## src/rtl/gf256_syndrome_seq.sv

```systemverilog
// gf256_syndrome_seq: Reed-Solomon syndrome accumulator over GF(256) using one shared multiplier
// Horner update S_j <= S_j*alpha^j ^ r, one syndrome per cycle, N_SYN cycles per received byte.
module gf256_syndrome_seq #(
   parameter int N_BYTES = 32,
   parameter int N_SYN   = 4
) (
   input  logic               clk,
   input  logic               rst_n,
   input  logic               clear,
   input  logic [7:0]         in_data,
   input  logic               in_valid,
   output logic               in_ready,
   output logic [7:0]         mult_a,
   output logic [7:0]         mult_b,
   input  logic [7:0]         mult_x,
   output logic [8*N_SYN-1:0] syn_out,
   output logic               syn_zero,
   output logic               syn_valid,
   input  logic               syn_ready
);
   localparam logic [1:0] READY = 2'd0;
   localparam logic [1:0] MUL   = 2'd1;
   localparam logic [1:0] DONE  = 2'd2;
   logic [1:0]         state;
   logic [2:0]         j;
   logic [7:0]         byte_cnt;
   logic [7:0]         r_reg;
   logic [8*N_SYN-1:0] s;
   logic               last_syn;
   logic               last_byte;
   assign last_syn  = j == 3'(N_SYN - 1);
   assign last_byte = byte_cnt == 8'(N_BYTES - 1);
   assign in_ready  = state == READY;
   assign syn_valid = state == DONE;
   assign mult_a    = state == MUL ? s[8*j +: 8] : 8'h00;
   assign mult_b    = state == MUL ? 8'h01 << j : 8'h00;
   assign syn_out   = s;
   assign syn_zero  = ~|s;
   always_ff @(posedge clk or negedge rst_n)
      if (!rst_n) begin
         state    <= READY;
         j        <= '0;
         byte_cnt <= '0;
         r_reg    <= '0;
         s        <= '0;
      end else if (clear) begin
         state    <= READY;
         j        <= '0;
         byte_cnt <= '0;
         s        <= '0;
      end else
         case (state)
            READY:
               if (in_valid) begin
                  r_reg <= in_data;
                  j     <= '0;
                  state <= MUL;
               end
            MUL: begin
               s[8*j +: 8] <= mult_x ^ r_reg;
               j           <= last_syn ? 3'd0 : j + 3'd1;
               if (last_syn) begin
                  state    <= last_byte ? DONE : READY;
                  byte_cnt <= last_byte ? 8'd0 : byte_cnt + 8'd1;
               end
            end
            DONE:
               if (syn_ready) begin
                  s     <= '0;
                  state <= READY;
               end
            default: state <= READY;
         endcase
endmodule

```

## config.mk

```make
export PLATFORM = ihp-sg13g2
export DESIGN_NAME = gf256_syndrome_seq
export DESIGN_NICKNAME = d
export VERILOG_FILES = /design/src/rtl/gf256_syndrome_seq.sv
export SDC_FILE = /design/constraint.sdc
export NUM_CORES = 1
export LEC_CHECK = 0
export BUFFER_PORTS_ARGS = -buffer_cell sg13g2_buf_2
export CAP_MARGIN = 20
export CELL_PAD_IN_SITES_DETAIL_PLACEMENT = 1
export CELL_PAD_IN_SITES_GLOBAL_PLACEMENT = 1
export CORE_MARGIN = 18
export CORE_UTILIZATION = 40
export CTS_CLUSTER_SIZE = 7
export DETAILED_ROUTE_END_ITERATION = 12
export HOLD_SLACK_MARGIN = 0.1
export PLACE_DENSITY = 0.83
export REMOVE_ABC_BUFFERS = 1
export SYNTH_ARGS = -nofsm -noshare
export SYNTH_HDL_FRONTEND = slang
export SYNTH_SLANG_ARGS = --single-unit
export TNS_END_PERCENT = 50
```

## constraint.sdc

```tcl
create_clock -name clk -period 1.5 [get_ports clk]
set_input_delay 0 -clock clk [delete_from_list [all_inputs] [get_ports clk]]
set_output_delay 0 -clock clk [all_outputs]
set_load 0.05 [all_outputs]
```

## ihp-sg13g2_excerpts/config.mk

```make
# Some lines of ihp-sg13g2/config.mk
# A value set with ?= is a default, which the design's own settings replace.
export DONT_USE_CELLS += \
sg13g2_lgcp_1 \
sg13g2_sighold \
sg13g2_slgcp_1 \
sg13g2_dfrbp_2
export IO_PLACER_V ?= Metal2
export IO_PLACER_H ?= Metal3
export CORE_MARGIN ?= 17.5
export PLACE_DENSITY ?= 0.65
export MIN_ROUTING_LAYER    ?= Metal2
export MAX_ROUTING_LAYER    ?= Metal5
```

## ihp-sg13g2_excerpts/tech.lef

```lef
# Some lines of ihp-sg13g2/lef/sg13g2_tech.lef
LAYER Metal1
  TYPE ROUTING ;
  DIRECTION HORIZONTAL ;
  PITCH 0.42 ;
  WIDTH 0.16 ;
END Metal1
LAYER Metal2
  TYPE ROUTING ;
  DIRECTION VERTICAL ;
  PITCH 0.48 ;
  WIDTH 0.20 ;
END Metal2
LAYER Metal3
  TYPE ROUTING ;
  DIRECTION HORIZONTAL ;
  PITCH 0.42 ;
  WIDTH 0.20 ;
END Metal3
LAYER Metal4
  TYPE ROUTING ;
  DIRECTION VERTICAL ;
  PITCH 0.48 ;
  WIDTH 0.20 ;
END Metal4
LAYER Metal5
  TYPE ROUTING ;
  DIRECTION HORIZONTAL ;
  PITCH 0.42 ;
  WIDTH 0.20 ;
END Metal5
# Some lines of ihp-sg13g2/lef/sg13g2_stdcell.lef
SITE CoreSite
  CLASS CORE ;
  SIZE 0.48 BY 3.78 ;
END CoreSite
```

## ihp-sg13g2_excerpts/setRC.tcl

```tcl
# Some lines of ihp-sg13g2/setRC.tcl
# kohm/um and pF/um, for estimates until the routed wires are extracted.
set_layer_rc -layer Metal2 -resistance 2.53519E-03 -capacitance 1.69121E-04
set_layer_rc -layer Metal3 -resistance 1.54329E-03 -capacitance 1.82832E-04
set_layer_rc -layer Metal4 -resistance 6.31424E-04 -capacitance 1.66454E-04
set_layer_rc -layer Metal5 -resistance 6.84051E-04 -capacitance 8.57431E-05
set_wire_rc -signal -resistance 2.07259E-03 -capacitance 1.73072E-04
set_wire_rc -clock -resistance 2.48603E-03 -capacitance 1.44812E-04
```

## ihp-sg13g2_excerpts/cells.lib

```liberty
/* Parts of the Liberty data used for synthesis and timing (excerpt, values as in the source). It
   holds, for a selection of cell families, the type with the most total area after synthesis of the
   first run. Some cells of the worst setup path after synthesis of the first run are included. Some
   of that path's arcs have their delay table, with only the index points near the path's slews and
   loads. Where several tables fit an arc's edges, the slowest sets its delay; tables that set no
   delay on this path are left out. Everything else is left out. */
/* ihp-sg13g2/lib/sg13g2_stdcell_typ_1p20V_25C.lib */
library (sg13g2_stdcell_typ_1p20V_25C) {
  delay_model : table_lookup;
  capacitive_load_unit (1,pf);
  leakage_power_unit : "1pW";
  time_unit : "1ns";
  voltage_unit : "1V";
  nom_temperature : 25;
  nom_voltage : 1.2;
  operating_conditions (sg13g2_stdcell_typ_1p20V_25C) {
    process : 1;
    temperature : 25;
    voltage : 1.2;
  }
  lu_table_template (TIMING_DELAY_7x7ds1) {
    variable_1 : input_net_transition;
    variable_2 : total_output_net_capacitance;
  }
  cell (sg13g2_a21o_1) {
    area : 12.7008;
    pin (X) {
      direction : "output";
      function : "((A1*A2)+B1)";
      max_capacitance : 0.3;
      timing () {
        related_pin : "A2";
        timing_sense : positive_unate;
        timing_type : combinational;
        when : "!B1";
        cell_fall (TIMING_DELAY_7x7ds1) {
          index_1 ("0.0186, 0.0966, 0.174");
          index_2 ("0.001, 0.0234, 0.039");
          values ( \
            "0.100553, 0.165033, 0.201213", \
            "0.131804, 0.196942, 0.23306", \
            "0.153553, 0.220067, 0.256482" \
          );
        }
      }
    }
    pin (A1) {
      direction : "input";
      capacitance : 0.00271758;
    }
    pin (A2) {
      direction : "input";
      capacitance : 0.00280734;
    }
    pin (B1) {
      direction : "input";
      capacitance : 0.00263163;
    }
  }
  cell (sg13g2_and2_1) {
    area : 9.072;
    cell_leakage_power : 137.61;
    pin (X) {
      direction : "output";
      function : "(A*B)";
      max_capacitance : 0.3;
    }
    pin (A) {
      direction : "input";
      capacitance : 0.00254256;
    }
    pin (B) {
      direction : "input";
      capacitance : 0.00253612;
    }
  }
  cell (sg13g2_buf_8) {
    area : 23.5872;
    pin (X) {
      direction : "output";
      function : "A";
      max_capacitance : 2.4;
      timing () {
        related_pin : "A";
        timing_sense : positive_unate;
        timing_type : combinational;
        cell_fall (TIMING_DELAY_7x7ds1) {
          index_1 ("0.0186, 0.0966");
          index_2 ("0.001, 0.1872, 0.312");
          values ( \
            "0.0630408, 0.128584, 0.164302", \
            "0.100198, 0.166951, 0.202729" \
          );
        }
      }
    }
    pin (A) {
      direction : "input";
      capacitance : 0.00856578;
    }
  }
  cell (sg13g2_dfrbpq_1) {
    area : 48.9888;
    cell_leakage_power : 510.516;
    pin (Q) {
      direction : "output";
      function : "IQ";
      max_capacitance : 0.3;
      timing () {
        related_pin : "CLK";
        timing_sense : non_unate;
        timing_type : rising_edge;
        cell_fall (TIMING_DELAY_7x7ds1) {
          index_1 ("0.0186, 0.0966");
          index_2 ("0.001, 0.0234");
          values ( \
            "0.154285, 0.209118", \
            "0.191894, 0.246853" \
          );
        }
      }
    }
    pin (CLK) {
      direction : "input";
      capacitance : 0.00276968;
    }
    pin (D) {
      direction : "input";
      capacitance : 0.00141962;
    }
    pin (RESET_B) {
      direction : "input";
      capacitance : 0.00508666;
    }
    ff (IQ,IQN) {
      clear : "RESET_B'";
      clocked_on : "CLK";
      next_state : "D";
    }
  }
  cell (sg13g2_mux4_1) {
    area : 38.1024;
    cell_leakage_power : 464.975;
    pin (X) {
      direction : "output";
      function : "(A0*(!S0*!S1))+(A1*(S0*!S1))+(A2*(!S0*S1))+(A3*(S0*S1))";
      max_capacitance : 0.3;
    }
    pin (A0) {
      direction : "input";
      capacitance : 0.0027824;
    }
    pin (A1) {
      direction : "input";
      capacitance : 0.00275974;
    }
    pin (A2) {
      direction : "input";
      capacitance : 0.00278105;
    }
    pin (A3) {
      direction : "input";
      capacitance : 0.00284281;
    }
    pin (S0) {
      direction : "input";
      capacitance : 0.00824878;
    }
    pin (S1) {
      direction : "input";
      capacitance : 0.00501805;
    }
  }
  cell (sg13g2_nand2b_1) {
    area : 9.072;
    pin (Y) {
      direction : "output";
      function : "!(!A_N*B)";
      max_capacitance : 0.3;
      timing () {
        related_pin : "A_N";
        timing_sense : positive_unate;
        timing_type : combinational;
        cell_fall (TIMING_DELAY_7x7ds1) {
          index_1 ("0.0186, 0.0966, 0.174");
          index_2 ("0.001, 0.0234, 0.039");
          values ( \
            "0.0626503, 0.158686, 0.222765", \
            "0.0948581, 0.191487, 0.25572", \
            "0.11484, 0.211766, 0.276001" \
          );
        }
      }
    }
    pin (A_N) {
      direction : "input";
      capacitance : 0.00224218;
    }
    pin (B) {
      direction : "input";
      capacitance : 0.00302537;
    }
  }
  cell (sg13g2_nor2_2) {
    area : 10.8864;
    pin (Y) {
      direction : "output";
      function : "!(A+B)";
      max_capacitance : 0.3;
      timing () {
        related_pin : "A";
        timing_sense : negative_unate;
        timing_type : combinational;
        cell_fall (TIMING_DELAY_7x7ds1) {
          index_1 ("0.6408, 1.263, 2.5074");
          index_2 ("0.001, 0.0234, 0.039");
          values ( \
            "0.107761, 0.21851, 0.269656", \
            "0.140389, 0.295625, 0.369342", \
            "0.180284, 0.392225, 0.497334" \
          );
        }
      }
    }
    pin (A) {
      direction : "input";
      capacitance : 0.00580332;
    }
    pin (B) {
      direction : "input";
      capacitance : 0.00560432;
    }
  }
  cell (sg13g2_nor3_1) {
    area : 9.072;
    pin (Y) {
      direction : "output";
      function : "!(A+B+C)";
      max_capacitance : 0.3;
      timing () {
        related_pin : "B";
        timing_sense : negative_unate;
        timing_type : combinational;
        cell_rise (TIMING_DELAY_7x7ds1) {
          index_1 ("0.0186, 0.0966");
          index_2 ("0.039, 0.0648, 0.108");
          values ( \
            "0.406929, 0.632144, 1.00944", \
            "0.436026, 0.66196, 1.03993" \
          );
        }
      }
    }
    pin (A) {
      direction : "input";
      capacitance : 0.00301098;
    }
    pin (B) {
      direction : "input";
      capacitance : 0.00302226;
    }
    pin (C) {
      direction : "input";
      capacitance : 0.00289876;
    }
  }
}
```

; Cells and area after synthesis of the first run, for the excerpt's cell types
[synth_cell_usage]
columns = lib_cell, count, total_area_um2
row1 = dfrbpq_1, 53, 2596.4
row2 = mux4_1, 8, 304.8
row3 = and2_1, 24, 217.7
row4 = a21o_1, 17, 215.9
row5 = nor3_1, 10, 90.7
row6 = buf_8, 3, 70.8
row7 = nor2_2, 3, 32.7
row8 = nand2b_1, 2, 18.1
row9 = other types (25), 157, 1560.3
row10 = all cells, 277, 5107.5

; Cell delays on the worst setup path before layout of the first run
; Ideal clock, no wire load.
[synth_path_start]
path_type = flip-flop to flip-flop
launch_clk_at_ns = 0.0000
[synth_arcs]
columns = lib_cell, pins, edge_in_out, in_slew_ns, load_cap_pF, cell_delay_ns, out_arrival_ns
row1 = dfrbpq_1, CLK->Q, rise->fall, 0.0000, 0.0084, 0.1635, 0.1635
row2 = buf_8, A->X, fall->fall, 0.0358, 0.0257, 0.0800, 0.2434
row3 = nand2b_1, A_N->Y, fall->fall, 0.0258, 0.0121, 0.1131, 0.3565
row4 = nor3_1, B->Y, fall->rise, 0.0873, 0.0558, 0.5792, 0.9358
row5 = nor2_2, A->Y, rise->fall, 0.7133, 0.0221, 0.2208, 1.1566
row6 = a21o_1, A2->X, fall->fall, 0.1708, 0.0014, 0.1539, 1.3105
[synth_capture]
arrival_time_ns = 1.3105
t_required_ns = 1.3804
path_slack_ns = 0.0699

==> metrics.yaml, run 1 <==
start_util: 0.415
synth_most_common_cell: "dfrbpq_1"
fmax_mhz: 688
nets: 418
synth_area_per_cell_sq_um: 18.4
die_w_um: 149
cp.required_ns: 1.62
syn_to_final_growth_pct: 23.1
p_total_mw: 3.13
clk_pin_slew_ns: 0.05
synth_area_sq_um: 5110
fin_tns_setup_ns: 0
critPathLaunchType: "flop"
ios: 72
period_minus_slack_ns: 1.45
gp_congestion: 0.490
drt_iter0_drc: 156
cts_max_path_buffers: 2
clock_skew_ns: 0.00873
postSynthCellCount: 277
cts_root_buffer: "buf_4"
largest_reg_flops: 32
tapCellCount: 0
die_h_um: 149
n_antenna_cell: 0
crit_path_end_kind: "flop"
max-cap-violations: 0
place_hpwl_um: 9710
ir_drop_v: 0.00424
metal2_usage: 0.205
netlist.top_cell.by_area: "dfrbpq_1"
drt_pass1_iterations: 4
vias: 2492
status: "completed"
grtUsagemetal3: 0.115
htree_levels: 3
row_count: 29
netlist.area_leader.share: 0.508
placeableCoreArea_sq_um: 12300
period_share: 0.969
report.final.hold_viol_count: 0
arrival_ns: 1.58
synthTopCellsByCount: "53 x dfrbpq_1, 24 x and2_1, 24 x nand2_1"
drv_fanout: 0
ys_types: 33
finalSetupViolations: 0
path_class: "flop to flop"
viasPerCell: 6.26
clkLatencyLatePin_ns: 0.24
die_area_sq_um: 22200
drt-total-wl_um: 12500
antenna_found_initial: 0
portBuffers: 71
slew_headroom: 0.818
utilization: 0.511
numCtsBuffers: 9
yosysWarnings: 1
cts.sinks: 53
drv_slew: 0
ys_ff_latch: 53
tightest_slew_ns: 0.456
grt_max_degree: 9
crit_fanout: 6
top_usage_layer: "Metal2"
grt_use_total: 0.0774
drive_gt1_frac: 0.221
antenna_left: 0
cts_tree: "done"
grt_pass1_vias: 2711
ys.flop_type: "dfrbpq_1"
hold_path.class: "input port to flop"
drc: 0
post_drt_wl_per_cell_um: 31.5
grt_overflow: 0
powerDensity_nw_per_um2: 498
p_leak_nw: 376
synth_area_leaders: "dfrbpq_1 51%, mux4_1 6.0%, and2_1 4.3%"
grt_pass1_wl_um: 19000
metal4_usage: 0
hold_ws_ns: 0.131
ys_seq_area_frac: 0.508
worst paths after layout:
kind                       startpoint     endpoint  slack, ns  cells past startpoint
min in group asynchronous       rst_n   syn_out[5]       0.37                      2
min reg2reg                      j[2]         j[2]       0.32                      1
min                         mult_x[4]  syn_out[28]       0.13                      4
max in group asynchronous       rst_n  syn_out[26]       0.61                      4
max                              j[2]     state[1]       0.05                      7
max reg2reg                      j[2]     state[1]       0.05                      7
cell type report:
| type | count | area (sq um) |
|---|---|---|
| clock inverters | 3 | 16.3 |
| inverters | 9 | 49.0 |
| fillers | 830 | 6030 |
| repair buffers | 123 | 1210 |
| clock buffers | 9 | 131 |
| flip-flops and latches | 53 | 2600 |
| multi-input cells | 201 | 2290 |
logic make-up after synthesis:
logic type	after synthesis	share of synthesized area
simple gates	126	0.227
flops	53	0.508
compound gates	46	0.0955
buf+inv	23	0.0437
mux	16	0.0881
xor+xnor	13	0.0369
critical path, cell delays in order (launching register included):
cell and delay, ns:
dfrbpq_1 0.20, nand3b_1 0.19, buf_1 0.15, buf_1 0.16, nor2_1 0.08, nor3_1 0.05
nor3_1 0.10, dlygate4sd3_1 0.41
what timing repair did:
action                                 in CTS  in global routing
hold buffers                               20                  0
endpoints found under the hold margin      36                  0
gates resized for setup                     0                  1
setup endpoints to repair                   0                  1
setup buffers                               0                  3
layout by cell type (no fill, tap or decap):
cell	n
and3_1	9
buf_2	73
buf_4	9
or2_1	2
a21o_1	17
buf_1	30
nand3_1	11
nor2_1	20
nor3_1	10
dlygate4sd3_1	20
or4_1	1
a221oi_1	1
mux4_1	8
a22oi_1	2
nor2b_1	2
nor4_1	9
nand2_1	24
or3_1	1
mux2_1	8
nand4_1	3
nand2b_1	2
and2_1	24
xnor2_1	5
nor2b_2	1
inv_1	12
nand3b_1	2
xor2_1	8
nor2_2	3
o21ai_1	21
nor4_2	1
a21oi_1	5
nand2b_2	1
dfrbpq_1	53
power by group:
| part | internal, mW | total [mW] | switching [mW] |
|---|---|---|---|
| Combinational | 0.226 | 0.532 | 0.306 |
| Sequential | 2.01 | 2.06 | 0.0471 |
| Clock | 0.228 | 0.541 | 0.314 |
| Total | 2.46 | 3.13 | 0.667 |
routing by layer:
layer   vias to the layer above  part of all wire  wire (um)
Metal1                     1266                 -          -
Metal2                     1194              0.57       7090
Metal3                       32              0.42       5270
Metal4                        0             0.014        181
Metal5                        -                 0          0
metrics by stage:
| step | instance area [sq um] | setup WS, ns | instances |
|---|---|---|---|
| after floorplan | 4930 | -0.199 | 263 |
| after global placement | 5790 | 0.347 | 363 |
| after detailed placement | 5790 | 0.299 | 363 |
| after CTS | 6260 | 0.0430 | 395 |
| after global routing | 6290 | -0.0561 | 398 |
| final | 6290 | 0.0459 | 398 |
Note: power is estimated with default switching activity, not from simulation.
==> run 2: changes to the inputs <==
MAX_ROUTING_LAYER = Metal4   (was not set)
RECOVER_POWER = 25   (was not set)
==> run 2 against run 1 <==
Clock skew is 0.0013 ns lower. Final cell count is 0.50% lower. Via count is 1.9% lower. Die area stayed put. Clock power is 0.7% lower. Utilization is 0.46 points lower. Fmax is 0.60% higher. Sequential power hardly changed. Setup slack better by 0.0087 ns. Critical path depth stayed put. Wire length is 0.95% lower. Sequential share of layout area is 0.37 points higher. Highest routed layer unchanged.
==> metrics.yaml, run 2 (synthesis results as in run 1) <==
status: "completed"
drt_iter0_drc: 138  # -12%
grt_max_degree: 9  # unchanged
drc: 0  # unchanged
grt_use_total: 0.108  # +0.0301
tightest_slew_ns: 0.453  # -0.00309 ns
final-instance-count-excl-fill: 396  # -0.50%
cts_root_buffer: "buf_4"
ir_drop_v: 0.00594  # +40%
ios: 72  # unchanged
drv_fanout: 0  # unchanged
cts_max_path_buffers: 2  # unchanged
metal4_length_um: 152  # -16%
grt_pass1_wl_um: 19000  # +0.23%
cts_tree: "done"
wl_metal2_um: 7030  # -0.83%
min_path_cells: 4  # unchanged
critPathLaunchType: "flop"
setup_ws_ns: 0.0546  # +0.00871 ns
grt_pass1_vias: 2723  # +0.44%
syn_to_final_growth_pct: 22.0
final_common_cell: "dfrbpq_1"
vias: 2444  # -1.9%
crit_fanout: 6  # unchanged
finalSetupViolations: 0  # unchanged
area.sequential_sq_um: 2600  # unchanged
n_antenna_cell: 0  # unchanged
fmax_mhz: 692  # +0.60%
report.final.hold_viol_count: 0  # unchanged
arrival_ns: 1.57  # about the same
hold_path.class: "input port to flop"
r2r_start: "j[2]"
path_class: "flop to flop"
ff2ff_path_depth: 7  # unchanged
drt-total-wl_um: 12400  # -0.95%
grt_overflow: 0  # unchanged
drive_gt1_frac: 0.164  # -0.0570
die_h_um: 149  # unchanged
max-cap-violations: 0  # unchanged
critPathMaxStageDelay_ns: 0.41  # about the same
crit_path_end_kind: "flop"
cpMaxStageDelayCell: "dlygate4sd3_1"
nets: 416  # -0.48%
dp.cells: 363  # unchanged
r2r_slack_ns: 0.05  # about the same
pre_cts_ws_ns: 0.299  # unchanged
cts.sinks: 53  # unchanged
drv_slew: 0  # unchanged
portBuffers: 71  # unchanged
fin_tns_setup_ns: 0  # unchanged
die_area_sq_um: 22200  # unchanged
dr_wl_metal3_um: 5240  # -0.57%
clock_skew_ns: 0.00747  # -0.00127 ns
powerDensity_nw_per_um2: 501  # +0.56%
post_drt_wl_per_cell_um: 31.4  # -0.45%
die_w_um: 149  # unchanged
placeableCoreArea_sq_um: 12300  # unchanged
viasPerCell: 6.17  # -1.4%
place_hpwl_um: 9710  # unchanged
crit_path_cell_trace: "nand3b_1 > buf_1 > buf_1 > nor2_1 > nor3_1 > nor3_1 > dlygate4sd3_1"
row_count: 29  # unchanged
htree_levels: 3  # unchanged
period_minus_slack_ns: 1.45  # -0.00871 ns
drt_pass1_iterations: 4  # unchanged
antenna_found_initial: 0  # unchanged
final_cell_mix: "53 x dfrbpq_1, 51 x buf_1, 50 x buf_2, 24 x nand2_1, 24 x and2_1"
placed_cell_area_sq_um: 5790  # unchanged
final_area_sq_um: 6230  # -0.89%
r2r-end: "state[1]"
p_leak_nw: 377  # +0.15%
cp.required_ns: 1.62  # about the same
period_share: 0.964  # -0.00581
p_total_mw: 3.12  # -0.34%
fill_cells: 841  # +1.3%
clkLatencyLatePin_ns: 0.24  # about the same
numCtsBuffers: 9  # unchanged
clk_pin_slew_ns: 0.05  # about the same
start_util: 0.415  # unchanged
holdPathEnd: "syn_out[4]"
min_from: "mult_x[4]"
multi_input_area_sq_um: 2290  # unchanged
largest_reg_flops: 32  # unchanged
utilization: 0.506  # -0.00457
gp_congestion: 0.607  # +24%
tapCellCount: 0  # unchanged
hold_ws_ns: 0.140  # +0.00916 ns
slew_headroom: 0.819  # +0.00123
antenna_left: 0  # unchanged
## run 2: power by group
group          switching [mW]  internal, mW  total [mW]
Sequential             0.0469          2.01        2.06
Clock                   0.309         0.228       0.537
Combinational           0.307         0.219       0.526
Total                   0.663          2.46        3.12
## run 2: what timing repair did
item | in CTS | in global routing
hold buffers | 20 | 0
hold endpoints to repair | 36 | 0
setup buffers | 0 | 1
resized for setup | 0 | 1
endpoints found under the setup margin | 0 | 1
## run 2: area by class of cell
| type | count | area share |
|---|---|---|
| flip-flops and latches | 53 | 0.417 |
| multi-input cells | 201 | 0.367 |
| repair buffers | 121 | 0.185 |
| clock buffers | 9 | 0.0210 |
| inverters | 9 | 0.00786 |
| clock inverters | 3 | 0.00262 |
## run 2: worst max path at each step
stage | start | end | slack [ns] | cells after the start
2_1_floorplan | j[0] | syn_out[13] | -0.20 | 4
3_3_place_gp | j[1] | syn_out[16] | 0.35 | 5
3_5_place_dp | state[1] | syn_out[16] | 0.30 | 5
4_1_cts | j[2] | state[1] | 0.04 | 7
5_1_grt | j[2] | state[1] | -0.03 | 7
6_report | j[2] | state[1] | 0.05 | 7
## run 2: critical path, delay by kind of cell (launching register included)
family	cells	cell delay, ns
AND/OR/NAND/NOR	4	0.41
flip-flops	1	0.20
buffers and inverters	3	0.72
## run 2: metal layers
metal,vias up,global-route usage,part of all wire
Metal5,-,-,0
Metal4,0,0,0.012
Metal3,27,0.115,0.42
Metal2,1159,0.205,0.57
Metal1,1258,-,-
==> run 3: changes to the inputs <==
CORE_UTILIZATION = 47   (was 40)
PLACE_DENSITY = 0.94   (was 0.83)
==> run 3 against run 2 <==
Global-route usage rose by 1.5 points. Clock skew increased by 0.0012 ns. Largest cell class unchanged. Register-to-register slack improved by 0.095 ns. Power rose by 0.36%. Via count increased by 4.5%. Final cell count shrank 1.0%. Critical path type is now flop to primary output. Die area fell by 11%.
==> metrics.yaml, run 3 (synthesis results as in run 1) <==
status: "completed"
nets: 412  # -0.96%
grt_use_total: 0.123  # +0.0155
critPathLaunchType: "flop"
top_usage_layer: "Metal2"
row_count: 27  # -6.9%
cp.required_ns: 1.50  # -0.12 ns
numCtsBuffers: 9  # unchanged
crit_family: "buffers and inverters"
clk_pin_slew_ns: 0.06  # about the same
path_class: "flop to primary output"
viasPerCell: 6.52  # +5.6%
htree_levels: 3  # unchanged
r2r_start: "state[0]"
cpMostUsedCell: "buf_1"
period_minus_slack_ns: 1.39  # -0.0596 ns
cp_num_buf_inv: 3  # unchanged
portBuffers: 71  # unchanged
tightest_slew_ns: 0.621  # +0.168 ns
crit_path_cell_trace: "buf_1 > buf_1 > mux4_1 > and2_1 > buf_2"
n_antenna_cell: 0  # unchanged
cts_root_buffer: "buf_4"
drv_fanout: 0  # unchanged
rsz0062_at_grt: "false"
hold_ws_ns: 0.171  # +0.0305 ns
placeableCoreArea_sq_um: 10600  # -14%
metal2_usage: 0.240  # +0.0343
antenna_found_initial: 0  # unchanged
cts.sinks: 53  # unchanged
period_share: 0.924  # -0.0397
grt_max_degree: 9  # unchanged
multi_input_area_sq_um: 2290  # +0.16%
critPathMaxStageDelay_ns: 0.30  # -0.11 ns
drc: 0  # unchanged
powerDensity_nw_per_um2: 502  # +0.15%
ios: 72  # unchanged
arrival_ns: 1.39  # -0.18 ns
drt_pass1_iterations: 4  # unchanged
drt_iter0_drc: 225  # +63%
max-cap-violations: 0  # unchanged
tapCellCount: 0  # unchanged
place_hpwl_um: 9450  # -2.7%
r2r_slack_ns: 0.15  # +0.10 ns
finalSetupViolations: 0  # unchanged
drive_gt1_frac: 0.222  # +0.0578
crit_fanout: 8  # +2
final_area_sq_um: 6240  # +0.20%
post_drt_wl_per_cell_um: 32.0  # +2.1%
grt_overflow: 0  # unchanged
drt-total-wl_um: 12600  # +1.1%
vias: 2554  # +4.5%
p_leak_nw: 267  # -29%
die_w_um: 140  # -5.9%
r2r-end: "syn_out[2]"
crit_path_end_kind: "primary output"
die_area_sq_um: 19700  # -11%
clock_skew_ns: 0.00870  # +0.00124 ns
fin_tns_setup_ns: 0  # unchanged
area.sequential_sq_um: 2600  # unchanged
die_h_um: 140  # -5.9%
fmax_mhz: 722  # +4.3%
largest_reg_flops: 32  # unchanged
gp_congestion: 0.593  # -2.4%
cpMaxStageDelayCell: "buf_1"
grt_pass1_vias: 2674  # -1.8%
metal4_usage: 0.00168  # +0.00168
fill_cells: 691  # -18%
clkLatencyLatePin_ns: 0.24  # about the same
report.final.hold_viol_count: 0  # unchanged
syn_to_final_growth_pct: 22.2
ir_drop_v: 0.00576  # -3.2%
final_common_cell: "buf_2"
grt_pass1_wl_um: 19000  # about the same
hold_path.class: "input port to async pin"
drv_slew: 0  # unchanged
grtUsagemetal3: 0.127  # +0.0115
antenna_left: 0  # unchanged
placed_cell_area_sq_um: 5770  # -0.38%
cts_max_path_buffers: 2  # unchanged
start_util: 0.483  # +0.0679
ff2ff_path_depth: 4  # -3
slew_headroom: 0.752  # -0.0669
final_cell_mix: "71 x buf_2, 53 x dfrbpq_1, 26 x buf_1, 24 x nand2_1, 24 x and2_1"
cts_tree: "done"
run 3: cell type report:
class,instances,share of cell area
inverter,9,0.00785
sequential,53,0.416
multi-input combinational,201,0.367
timing repair buffer,117,0.186
clock buffer,9,0.0209
clock inverter,3,0.00262
run 3: metrics by stage:
stage | utilization | setup slack [ns] | std cells | total power, mW
floorplan | - | -0.199 | 263 | 2.40
global placement | 0.545 | 0.278 | 360 | 2.57
detailed placement | 0.545 | 0.157 | 360 | 2.59
CTS | 0.590 | 0.0725 | 392 | 3.15
global route | 0.590 | 0.0141 | 392 | 3.24
finish | 0.590 | 0.114 | 392 | 3.13
run 3: repair_timing:
action                                  CTS  global route
hold buffers                             20             0
endpoints found under the hold margin    33             0
endpoints found under the setup margin    0             8
setup buffers                             0             0
resized for setup                         0             1
run 3: worst max-delay path by stage:
stage                     startpoint          end  slack, ns  depth (start not counted)
after global placement      state[0]   syn_out[1]       0.28                          4
after CTS                   state[1]    mult_a[0]       0.07                          4
final                           j[1]    mult_a[0]       0.11                          5
after global routing            j[1]    mult_a[0]       0.01                          5
after detailed placement    state[0]   syn_out[2]       0.16                          4
after floorplan                 j[0]  syn_out[13]      -0.20                          4
run 3: metal layers:
metal	vias to the layer above	routed length (um)
Metal3	71	5270
Metal4	0	415
Metal5	-	0
Metal1	1248	-
Metal2	1235	6870
run 3: power breakdown:
| group | total (mW) | internal, mW | switching, mW |
|---|---|---|---|
| registers | 2.06 | 2.01 | 0.0511 |
| logic | 0.529 | 0.223 | 0.306 |
| clock network | 0.541 | 0.228 | 0.313 |
| total | 3.13 | 2.46 | 0.670 |
